`src/rtl/cpu_pkg.sv`:
```
// cpu_pkg: shared MEM-stage controller types and defaults.
package cpu_pkg;
    typedef enum logic [1:0] {
        IDLE    = 2'd0,
        BUSY    = 2'd1,
        RELEASE = 2'd2
    } mem_ctrl_state_t;
    localparam int MEM_TIMEOUT_DEFAULT = 16;
endpackage

```
`src/rtl/mem_stage_ctrl.sv`:
```
// mem_stage_ctrl: sequences req/ack data-memory accesses and stalls the pipeline until each completes.
module mem_stage_ctrl
    import cpu_pkg::*;
#(
    parameter int TIMEOUT_CYCLES = MEM_TIMEOUT_DEFAULT
) (
    input  logic        clk,
    input  logic        rst,
    input  logic        ex_memRead,
    input  logic        ex_memWrite,
    input  logic [31:0] ex_addr,
    input  logic [31:0] ex_wdata,
    output logic        dmem_req,
    output logic        dmem_we,
    output logic [31:0] dmem_addr,
    output logic [31:0] dmem_wdata,
    input  logic        dmem_ack,
    input  logic [31:0] dmem_rdata,
    output logic        stall,
    output logic        wb_bubble,
    output logic [31:0] load_data,
    output logic        busy,
    output logic        mem_err
);
    localparam int CW = $clog2(TIMEOUT_CYCLES) + 1;
    mem_ctrl_state_t state;
    logic [CW-1:0] cnt;
    logic mem_op;
    logic timeout;
    assign mem_op  = ex_memRead | ex_memWrite;
    assign timeout = cnt == CW'(TIMEOUT_CYCLES - 1);
    // The IDLE cycle that launches an access already stalls, so the op stays in MEM.
    always_comb begin
        stall     = rst ? 1'b0 : state == BUSY ? 1'b1 : state == IDLE ? mem_op : 1'b0;
        wb_bubble = stall;
        dmem_req  = state == BUSY;
        busy      = state != IDLE;
    end
    always_ff @(posedge clk) begin
        if (rst) begin
            state      <= IDLE;
            cnt        <= '0;
            dmem_we    <= 1'b0;
            dmem_addr  <= '0;
            dmem_wdata <= '0;
            load_data  <= '0;
            mem_err    <= 1'b0;
        end else begin
            case (state)
                IDLE: if (mem_op) begin
                    dmem_addr  <= ex_addr;
                    dmem_wdata <= ex_wdata;
                    dmem_we    <= ex_memWrite;
                    cnt        <= '0;
                    state      <= BUSY;
                end
                BUSY: begin
                    cnt <= cnt + 1'b1;
                    if (dmem_ack) begin
                        if (!dmem_we) load_data <= dmem_rdata;
                        state <= RELEASE;
                    end else if (timeout) begin
                        mem_err <= 1'b1;
                        if (!dmem_we) load_data <= '0;
                        state <= RELEASE;
                    end
                end
                RELEASE: state <= IDLE;
                default: state <= IDLE;
            endcase
        end
    end
endmodule

```
`config.mk`:
```
export PLATFORM = ihp-sg13g2
export DESIGN_NAME = mem_stage_ctrl
export DESIGN_NICKNAME = d
export VERILOG_FILES = /design/src/rtl/cpu_pkg.sv /design/src/rtl/mem_stage_ctrl.sv
export SDC_FILE = /design/constraint.sdc
export NUM_CORES = 1
export LEC_CHECK = 0
export BUFFER_PORTS_ARGS = -buffer_cell sg13g2_buf_1
export CAP_MARGIN = 40
export CORE_MARGIN = 20
export CORE_UTILIZATION = 50
export CTS_BUF_LIST = sg13g2_buf_8
export DETAILED_ROUTE_END_ITERATION = 16
export PLACE_DENSITY = 0.83
export SLEW_MARGIN = 15
export SYNTH_ARGS = -nofsm -noshare
export SYNTH_HDL_FRONTEND = slang
export SYNTH_SLANG_ARGS = --single-unit
```
`constraint.sdc`:
```
create_clock -name clk -period 1.8 [get_ports clk]
set_input_delay 0.27 -clock clk [delete_from_list [all_inputs] [get_ports clk]]
set_output_delay 0.27 -clock clk [all_outputs]
set_load 0.1 [all_outputs]
```
`ihp-sg13g2_excerpts/config.mk`:
```
# Excerpt of ihp-sg13g2/config.mk
# A value set with ?= is a default, which the design's own settings replace.
export DONT_USE_CELLS += \
sg13g2_lgcp_1 \
sg13g2_sighold \
sg13g2_slgcp_1 \
sg13g2_dfrbp_2
export IO_PLACER_V ?= Metal2
export IO_PLACER_H ?= Metal3
export CORE_MARGIN ?= 17.5
export PLACE_DENSITY ?= 0.65
export MIN_ROUTING_LAYER    ?= Metal2
export MAX_ROUTING_LAYER    ?= Metal5
```
`ihp-sg13g2_excerpts/tech.lef`:
```
# Excerpt of ihp-sg13g2/lef/sg13g2_tech.lef
LAYER Metal2
  TYPE ROUTING ;
  DIRECTION VERTICAL ;
  PITCH 0.48 ;
  WIDTH 0.20 ;
END Metal2
LAYER Metal3
  TYPE ROUTING ;
  DIRECTION HORIZONTAL ;
  PITCH 0.42 ;
  WIDTH 0.20 ;
END Metal3
LAYER Metal4
  TYPE ROUTING ;
  DIRECTION VERTICAL ;
  PITCH 0.48 ;
  WIDTH 0.20 ;
END Metal4
LAYER Metal5
  TYPE ROUTING ;
  DIRECTION HORIZONTAL ;
  PITCH 0.42 ;
  WIDTH 0.20 ;
END Metal5
# Excerpt of ihp-sg13g2/lef/sg13g2_stdcell.lef
SITE CoreSite
  CLASS CORE ;
  SIZE 0.48 BY 3.78 ;
END CoreSite
```
`ihp-sg13g2_excerpts/setRC.tcl`:
```
# Excerpt of ihp-sg13g2/setRC.tcl
# kohm/um and pF/um, for estimates until the routed wires are extracted.
set_layer_rc -layer Metal2 -resistance 2.53519E-03 -capacitance 1.69121E-04
set_layer_rc -layer Metal3 -resistance 1.54329E-03 -capacitance 1.82832E-04
set_layer_rc -layer Metal4 -resistance 6.31424E-04 -capacitance 1.66454E-04
set_layer_rc -layer Metal5 -resistance 6.84051E-04 -capacitance 8.57431E-05
set_wire_rc -signal -resistance 2.07259E-03 -capacitance 1.73072E-04
set_wire_rc -clock -resistance 2.48603E-03 -capacitance 1.44812E-04
```
`ihp-sg13g2_excerpts/cells.lib`:
```
/* Excerpt of the cell library that the flow read, with its values unchanged. Cells: for some kinds
   of gate, the type with the most instances after synthesis of run 1. It also covers part of the
   worst setup path after synthesis of run 1. Delay tables are given for some arcs of that path.
   Other cells, attributes and tables are omitted. */
/* ihp-sg13g2/lib/sg13g2_stdcell_typ_1p20V_25C.lib */
library (sg13g2_stdcell_typ_1p20V_25C) {
  delay_model : table_lookup;
  capacitive_load_unit (1,pf);
  leakage_power_unit : "1pW";
  time_unit : "1ns";
  voltage_unit : "1V";
  input_threshold_pct_fall : 50;
  input_threshold_pct_rise : 50;
  nom_temperature : 25;
  nom_voltage : 1.2;
  output_threshold_pct_fall : 50;
  output_threshold_pct_rise : 50;
  slew_lower_threshold_pct_fall : 20;
  slew_lower_threshold_pct_rise : 20;
  slew_upper_threshold_pct_fall : 80;
  slew_upper_threshold_pct_rise : 80;
  operating_conditions (sg13g2_stdcell_typ_1p20V_25C) {
    process : 1;
    temperature : 25;
    voltage : 1.2;
  }
  lu_table_template (TIMING_DELAY_7x7ds1) {
    variable_1 : input_net_transition;
    variable_2 : total_output_net_capacitance;
  }
  cell (sg13g2_a21oi_1) {
    area : 9.072;
    cell_leakage_power : 114.477;
    pin (Y) {
      direction : "output";
      function : "!((A1*A2)+B1)";
    }
    pin (A1) {
      direction : "input";
      capacitance : 0.00301392;
      rise_capacitance : 0.00298592;
      fall_capacitance : 0.00304192;
    }
    pin (A2) {
      direction : "input";
      capacitance : 0.00304949;
      rise_capacitance : 0.00309582;
      fall_capacitance : 0.00300316;
    }
    pin (B1) {
      direction : "input";
      capacitance : 0.00287829;
      rise_capacitance : 0.0029488;
      fall_capacitance : 0.00280779;
    }
  }
  cell (sg13g2_buf_1) {
    area : 7.2576;
    cell_leakage_power : 110.317;
    pin (X) {
      direction : "output";
      function : "A";
      timing () {
        related_pin : "A";
        timing_sense : positive_unate;
        timing_type : combinational;
        cell_rise (TIMING_DELAY_7x7ds1) {
          index_1 ("0.0186, 0.0966, 0.174, 0.3294, 0.6408, 1.263, 2.5074");
          index_2 ("0.001, 0.0234, 0.039, 0.0648, 0.108, 0.18, 0.3");
          values ( \
            "0.0497009, 0.115315, 0.158891, 0.230819, 0.350969, 0.551218, 0.884669", \
            "0.0829743, 0.149228, 0.192875, 0.26469, 0.385024, 0.585176, 0.91895", \
            "0.103788, 0.170779, 0.214343, 0.286279, 0.406452, 0.606907, 0.940268", \
            "0.132908, 0.202704, 0.246186, 0.317797, 0.437829, 0.63809, 0.971759", \
            "0.172056, 0.249008, 0.292117, 0.363637, 0.483223, 0.683356, 1.01661", \
            "0.224761, 0.315172, 0.358203, 0.429152, 0.5489, 0.747993, 1.08054", \
            "0.295565, 0.406667, 0.45348, 0.525325, 0.64542, 0.845755, 1.1786" \
          );
        }
        cell_fall (TIMING_DELAY_7x7ds1) {
          index_1 ("0.0186, 0.0966, 0.174, 0.3294, 0.6408, 1.263, 2.5074");
          index_2 ("0.001, 0.0234, 0.039, 0.0648, 0.108, 0.18, 0.3");
          values ( \
            "0.0526983, 0.107891, 0.142774, 0.200168, 0.296146, 0.455843, 0.722237", \
            "0.0854813, 0.142136, 0.177085, 0.234525, 0.330515, 0.491617, 0.756459", \
            "0.105421, 0.163464, 0.198522, 0.256115, 0.352066, 0.511884, 0.778005", \
            "0.132725, 0.194589, 0.229552, 0.287209, 0.383192, 0.54323, 0.809102", \
            "0.16867, 0.237272, 0.27227, 0.32979, 0.425438, 0.585066, 0.851331", \
            "0.212305, 0.292907, 0.329177, 0.387075, 0.482603, 0.641712, 0.908017", \
            "0.262584, 0.362418, 0.402889, 0.463657, 0.559591, 0.719389, 0.985341" \
          );
        }
      }
    }
    pin (A) {
      direction : "input";
      capacitance : 0.00226339;
      rise_capacitance : 0.00229273;
      fall_capacitance : 0.00223405;
    }
  }
  cell (sg13g2_dfrbpq_1) {
    area : 48.9888;
    cell_leakage_power : 510.516;
    pin (Q) {
      direction : "output";
      function : "IQ";
    }
    pin (CLK) {
      direction : "input";
      capacitance : 0.00276968;
      rise_capacitance : 0.00296935;
      fall_capacitance : 0.00253673;
    }
    pin (D) {
      direction : "input";
      capacitance : 0.00141962;
      rise_capacitance : 0.00140953;
      fall_capacitance : 0.00142972;
    }
    pin (RESET_B) {
      direction : "input";
      capacitance : 0.00508666;
      rise_capacitance : 0.00509659;
      fall_capacitance : 0.00507838;
    }
    ff (IQ,IQN) {
      clear : "RESET_B'";
      clocked_on : "CLK";
      next_state : "D";
    }
  }
  cell (sg13g2_nand2_1) {
    area : 7.2576;
    cell_leakage_power : 81.2456;
    pin (Y) {
      direction : "output";
      function : "!(A*B)";
    }
    pin (A) {
      direction : "input";
      capacitance : 0.00288593;
      rise_capacitance : 0.00292764;
      fall_capacitance : 0.00284422;
    }
    pin (B) {
      direction : "input";
      capacitance : 0.00297812;
      rise_capacitance : 0.00309603;
      fall_capacitance : 0.0028602;
    }
  }
  cell (sg13g2_nor3_1) {
    area : 9.072;
    pin (Y) {
      direction : "output";
      function : "!(A+B+C)";
      timing () {
        related_pin : "B";
        timing_sense : negative_unate;
        timing_type : combinational;
        cell_rise (TIMING_DELAY_7x7ds1) {
          index_1 ("0.0186, 0.0966, 0.174, 0.3294, 0.6408, 1.263, 2.5074");
          index_2 ("0.001, 0.0234, 0.039, 0.0648, 0.108, 0.18, 0.3");
          values ( \
            "0.0713288, 0.270165, 0.406929, 0.632144, 1.00944, 1.63824, 2.68612", \
            "0.0964829, 0.298894, 0.436026, 0.66196, 1.03993, 1.66866, 2.71678", \
            "0.112423, 0.325133, 0.462346, 0.688677, 1.06671, 1.69619, 2.74478", \
            "0.133441, 0.375226, 0.51581, 0.743072, 1.12124, 1.75103, 2.80035", \
            "0.161297, 0.45986, 0.614888, 0.851935, 1.23404, 1.86441, 2.91316", \
            "0.203621, 0.587076, 0.772111, 1.03961, 1.44614, 2.08793, 3.13766", \
            "0.268895, 0.768212, 1.00489, 1.33168, 1.80298, 2.50073, 3.58586" \
          );
        }
      }
    }
    pin (A) {
      direction : "input";
      capacitance : 0.00301098;
      rise_capacitance : 0.00297013;
      fall_capacitance : 0.00305182;
    }
    pin (B) {
      direction : "input";
      capacitance : 0.00302226;
      rise_capacitance : 0.00301265;
      fall_capacitance : 0.00303188;
    }
    pin (C) {
      direction : "input";
      capacitance : 0.00289876;
      rise_capacitance : 0.00297618;
      fall_capacitance : 0.00282134;
    }
  }
  cell (sg13g2_o21ai_1) {
    area : 9.072;
    cell_leakage_power : 126.64;
    pin (Y) {
      direction : "output";
      function : "!((A1+A2)*B1)";
    }
    pin (A1) {
      direction : "input";
      capacitance : 0.00337155;
      rise_capacitance : 0.00346418;
      fall_capacitance : 0.00327892;
    }
    pin (A2) {
      direction : "input";
      capacitance : 0.0033406;
      rise_capacitance : 0.00352754;
      fall_capacitance : 0.00315366;
    }
    pin (B1) {
      direction : "input";
      capacitance : 0.00320963;
      rise_capacitance : 0.00329962;
      fall_capacitance : 0.00311964;
    }
  }
}
```
; The excerpt's cells in the synthesized netlist of run 1
[synth_cell_usage]
columns = cell_type, count, area_um2
row1 = nand2_1, 154, 1117.7
row2 = dfrbpq_1, 105, 5143.8
row3 = a21oi_1, 99, 898.1
row4 = o21ai_1, 34, 308.4
row5 = buf_1, 17, 123.4
row6 = nor3_1, 6, 54.4
row7 = types not in the excerpt (21), 63, 685.8
row8 = total, 478, 8331.6

; Cell delays on the worst setup path before layout of run 1
; No wires, ideal clock.
[synth_launch]
path_kind = input to output
port_arrival_ns = 0.2700
[synth_arcs]
columns = cell_type, pins, edge_in_out, in_slew_ns, fanout, load_cap_pF, arc_delay_ns
row1 = buf_1, A -> X, fall -> fall, 0.0000, 6, 0.0140, 0.0767
row2 = buf_1, A -> X, fall -> fall, 0.0519, 10, 0.0283, 0.1335
row3 = nor3_1, B -> Y, fall -> rise, 0.0946, 2, 0.1023, 0.9892
row4 = buf_1, A -> X, rise -> rise, 1.2740, 1, 0.1000, 0.5276
[synth_path_end]
t_arrival_ns = 1.9970
required_ns = 1.5300
slack_ns = -0.4670

==> flow_summary.toml, run 1 <==
[status]
outcome = "finished, violations left"
violations = "fanout limit"

[sta]
fanout_violations = 1
final.setup_skew_ns = 0.00378
final_max_slew_viol_count = 0
finalHoldViolations = 0
fin_crit_sh_pct = 73.9
setup_viol = 0
fin_tns_setup_ns = 0
holdWs_ns = 0.207
rsz0062_at_grt = "no"
slew_headroom_pct = 82.1
worst_pin_slew_ns = 0.448
setup_ws_ns = 0.469
max_freq_mhz = 751
fin_crit_ns = 1.33

[pwr]
pwr-share-clk_pct = 22.5
irDropWorstVdd_mv = 8.29
p_total_mw = 5.61
power_switching_mw = 1.40
pwr-share-comb_pct = 17.1
p_int_mw = 4.21
power_frac_seq_pct = 60.4
cellLeakagePower_nw = 363
power_density_nw_per_um2 = 510
switching_share_pct = 24.9

[global_routing]
grt_max_degree = 17
track_usage_pct = 9.16
grt.metal3_usage_pct = 13.6
globalRoute.busiestLayer = "Metal2"
use_metal2_pct = 24.4
use_metal4_pct = 0
grt_pass1_vias = 4284
grt_pass1_wl_um = 29600
overflow = 0
grt_antenna_before_repair = 0

[clock_tree]
clk_latency_ns = 0.22
postCtsHoldBufs = 0
clockBufferDepth = 2
cts_tree = "built"
cts_resized = 0
clock-root-buffer = "buf_8"
clkSinkCount = 105
cts.clk_slew.worst_paths_ns = 0.03
cts_buffers = 17
post-cts-setup-buffers = 0
htreeDepth = 4

[worst_setup_path]
worst_setup_path_end_kind = "primary output"
critPathBufInv = 2
crit_path_start_kind = "flop"
crit_arrival_ns = 1.06
slowest_stage = "buf_1"
cp_top_family = "buffers and inverters"
path_class = "reg2out"
required_ns = 1.53
rrSetupSlack_ns = 0.54
crit_chain = "nand2b_2 > inv_2 > buf_1"
cpPeakStageDelay_ns = 0.37
critPathMaxFanout = 5

[yosys]
avgSynthCellArea_um2 = 17.4
synth_cell_types = 27
synth-main-ff-cell = "dfrbpq_1"
synthesis.area_um2 = 8330
yosys_warnings = 1
syn-instance-count = 478
ys_seq_area_share_pct = 61.7
ys_ff_latch = 105

[finish]
seq_area_um2 = 5140
final_area_um2 = 11000
multi_input_area_um2 = 2730
nFillCells = 806
diodes = 0
area_growth_pct = 32.0
drive_above_1_share_pct = 4.48
fin_nets = 921
final_cell_mix = "buf_1, nand2_1, dfrbpq_1, tiehi, a21oi_1"
layoutNonFillerInstCount = 825
final_common_cell = "buf_1"
final_util_pct = 68.5

[placed_design]
gp_congestion = 0.581
post-dp-hpwl_um = 16400
placed_cell_area_um2 = 10600
dp_slack_ns = 0.504
dp_cells = 801
port_buffers = 202

[floorplanning]
die_h_um = 169
tap_cells = 0
die_x_um = 169
rows = 33
initial_utilization_pct = 51.9
core_um2 = 16000
die-area_um2 = 28600
ios = 203

[detailed_routing]
routedWlPerCell_um = 23.6
route.detailed.drc = 0
route.metal4.wl_um = 573
viasPerCell = 5.13
postRouteAntennaNets = 0
wl_metal3_um = 8160
vias = 4234
metal2Wirelength_um = 10700
routed_wl_um = 19500
drt_iter0_drc = 214
drt_first_pass_iters = 4

[hold_path]
hold_path_class = "in2reg"

[job]
max_cap_violations = 0
-- tightest hold or removal path, stage by stage --
cell	delay [ns]
buf_1	0.05
nand2_1	0.03
a21oi_1	0.05
-- power groups by stage --
stage	clock network (mW)	registers, mW	logic, mW
after floorplan	0	3.88	0.292
after global placement	0	3.41	0.946
after detailed placement	0	3.42	0.961
after CTS	1.29	3.39	0.964
after global routing	1.37	3.40	1.02
final	1.26	3.39	0.961
-- final timing paths --
path                 from       endpoint  depth (start not counted)
max              state[1]       dmem_req                          3
min           ex_wdata[3]  dmem_wdata[3]                          3
max reg2reg      state[1]  load_data[10]                          6
min reg2reg  dmem_addr[0]   dmem_addr[0]                          2
-- kinds of logic (layout without fill, tap and decap cells) --
group                  Yosys count  count (layout)  share of synthesized area, %
other                            1             105                        0.0871
AO/OA/AOI/OAI                  136             136                          14.9
flip-flops                     105             105                          61.7
XOR/XNOR                         1               1                         0.174
buffers and inverters           46             289                          5.44
AND/OR/NAND/NOR                189             189                          17.6
-- synthesized netlist by cell type, types with 2 or more instances --
cell type	instances	share of area, %
nand2_1	154	13
buf_2	12	1.3
buf_8	5	1.4
buf_1	17	1.5
nand2b_1	2	0.22
dfrbpq_1	105	62
and2_1	3	0.33
a22oi_1	2	0.26
nor2_1	5	0.44
o21ai_1	34	3.7
nand2_2	10	1.3
nand4_1	2	0.26
nor3_1	6	0.65
buf_4	4	0.70
a21oi_1	99	11
inv_1	7	0.46
-- registers in the layout, summed over array words and instances, names as in the netlist --
signal and cells:
load_data 32, dmem_addr 32, dmem_we 1, cnt 5, dmem_wdata 32, state 2, mem_err 1
-- final cells by class --
| cell class | count | share of cell area (%) |
|---|---|---|
| sequential | 105 | 46.8 |
| multi-input combinational | 326 | 24.9 |
| timing repair buffer | 257 | 17.0 |
| tie | 105 | 6.93 |
| clock buffer | 17 | 3.65 |
| inverter | 8 | 0.412 |
| clock inverter | 7 | 0.346 |
-- metal layers --
| layer | vias up | share of wire, % |
|---|---|---|
| Metal4 | 0 | 2.9 |
| Metal2 | 1896 | 55 |
| Metal5 | - | 0 |
| Metal3 | 93 | 42 |
| Metal1 | 2245 | - |
No activity file was read; power rests on OpenSTA's default activity.
==> run 2, diff against run 1 <==
clock period = 1.3 ns   (was 1.8 ns; I/O delays follow)
==> run 2 against run 1 <==
Compared with the run above:
- the run still ends with fanout limit unresolved
- cell area rose by 1.0%
- critical path depth is 2 higher
- global-route usage grew 0.15 points
- via count is 1.6% lower
- routed wire length is 1.3% higher
- first-iteration DRC count is 7.0% lower
- power up 39%
- final cell count increased by 0.61%
==> flow_summary.toml, run 2 (same netlist as run 1, synthesis figures left out) <==
[status]
outcome = "finished, violations left"
violations = "fanout limit"

[worst_setup_path]
slowest_stage = "buf_1"
r2r_start = "state[1]"
crit_chain = "nand2b_2 > nor3_2 > buf_1 > nand2_1 > a21oi_1"
crit_arrival_ns = 1.23
r2r_cells = 5
path_class = "reg2reg"
required_ns = 1.40
rrSetupSlack_ns = 0.17
timing.rr.end = "load_data[0]"
crit_path_start_kind = "flop"
worst_setup_path_end_kind = "flop"
cpPeakStageDelay_ns = 0.24
critPathMaxFanout = 7

[detailed_routing]
routed_wl_um = 19700
viasPerCell = 5.02
route.detailed.drc = 0
drt_iter0_drc = 199
metal2Wirelength_um = 11400
wl_metal3_um = 7970
vias = 4167
postRouteAntennaNets = 0
route.metal4.wl_um = 327
top_signal_layer_used = "Metal4"
drt_first_pass_iters = 4
routedWlPerCell_um = 23.8

[job]
max_cap_violations = 0

[sta]
rsz0062_at_grt = "no"
fin_crit_sh_pct = 86.6
final_max_slew_viol_count = 0
finalHoldViolations = 0
setup_viol = 0
worst_pin_slew_ns = 0.455
slew_headroom_pct = 81.9
setup_ws_ns = 0.175
holdWs_ns = 0.132
max_freq_mhz = 889
final.setup_skew_ns = 0.00471
fin_crit_ns = 1.13
fanout_violations = 1

[clock_tree]
cts.clk_slew.worst_paths_ns = 0.03
clk_latency_ns = 0.23
post-cts-setup-buffers = 0
clock-root-buffer = "buf_8"
clockBufferDepth = 2
cts_buffers = 17
clkSinkCount = 105
htreeDepth = 4
cts_tree = "built"

[finish]
reg.largest.list = "dmem_addr x32, dmem_wdata x32, load_data x32"
nFillCells = 798
final_common_cell = "buf_1"
drive_above_1_share_pct = 5.54
fin_nets = 926
diodes = 0
area_growth_pct = 33.3
final_cell_mix = "buf_1, nand2_1, dfrbpq_1, tiehi, a21oi_1"

[pwr]
power_density_nw_per_um2 = 701
power_switching_mw = 1.93
power_frac_seq_pct = 60.2
cellLeakagePower_nw = 362
irDropWorstVdd_mv = 13.8
p_int_mw = 5.86
pwr-share-comb_pct = 17.5
switching_share_pct = 24.8
pwr-share-clk_pct = 22.3

[floorplanning]
tap_cells = 0
ios = 203
rows = 33
die-area_um2 = 28600
core_um2 = 16000
die_h_um = 169
initial_utilization_pct = 51.9
die_x_um = 169

[hold_path]
hold_path_class = "in2reg"
hold_end = "load_data[13]"
hold_depth = 3
worstHoldStart = "dmem_rdata[13]"

[global_routing]
grt_max_degree = 17
overflow = 0
grt_pass1_vias = 4297
grt_pass1_wl_um = 30000
grt_antenna_before_repair = 0
track_usage_pct = 9.31

[placed_design]
port_buffers = 202
dp_slack_ns = 0.123
post-dp-hpwl_um = 16600
gp_congestion = 0.590
[run 2: timing repair]
action	in CTS	in global routing
hold buffers	0	0
resized for setup	0	1
endpoints found under the setup margin	0	1
[run 2: critical path: cells and delay by family, from the launching register on]
kind,cells,cell delay [ns]
AO/OA/AOI/OAI,1,0.07
buffers and inverters,1,0.24
flip-flops,1,0.22
AND/OR/NAND/NOR,3,0.47
[run 2: area by class of cell]
| type | instances | area [µm²] | area share (%) |
|---|---|---|---|
| clock inverters | 7 | 38.1 | 0.343 |
| inverters | 8 | 45.4 | 0.408 |
| multi-input cells | 326 | 2740 | 24.7 |
| tie cells | 105 | 762 | 6.86 |
| flip-flops and latches | 105 | 5140 | 46.3 |
| repair buffers | 262 | 1980 | 17.8 |
| clock buffers | 17 | 401 | 3.61 |
[run 2: metal layers]
metal,vias up,GRT usage (%)
Metal1,2253,-
Metal2,1849,25.4
Metal3,65,13.2
Metal4,0,0.224
Metal5,-,0
[run 2: worst max-delay path by stage]
stage	startpoint	end	slack, ns	cells after the start
after floorplan	rst	wb_bubble	-0.02	4
after global placement	state[1]	load_data[0]	0.18	6
after detailed placement	state[1]	load_data[3]	0.12	6
after CTS	state[1]	load_data[4]	0.09	6
after global routing	state[1]	load_data[4]	0.09	6
final	state[1]	load_data[0]	0.17	5
[run 2: power by group through the flow]
stage / Combinational, mW / Sequential (mW) / Clock, mW
after floorplan: 0.420 / 5.38 / 0
after global placement: 1.34 / 4.73 / 0
after detailed placement: 1.36 / 4.74 / 0
after CTS: 1.36 / 4.69 / 1.78
after global routing: 1.45 / 4.70 / 1.88
final: 1.36 / 4.69 / 1.74
[run 2: through the flow]
stage	std cells	TNS, ns	power (mW)	utilization (%)	cell area [µm²]
floorplan	582	-0.0241	5.80	-	9190
global placement	806	0	6.06	66.5	10700
detailed placement	806	0	6.09	66.5	10700
CTS	830	0	7.84	69.2	11100
global route	830	0	8.03	69.2	11100
finish	830	0	7.79	69.2	11100
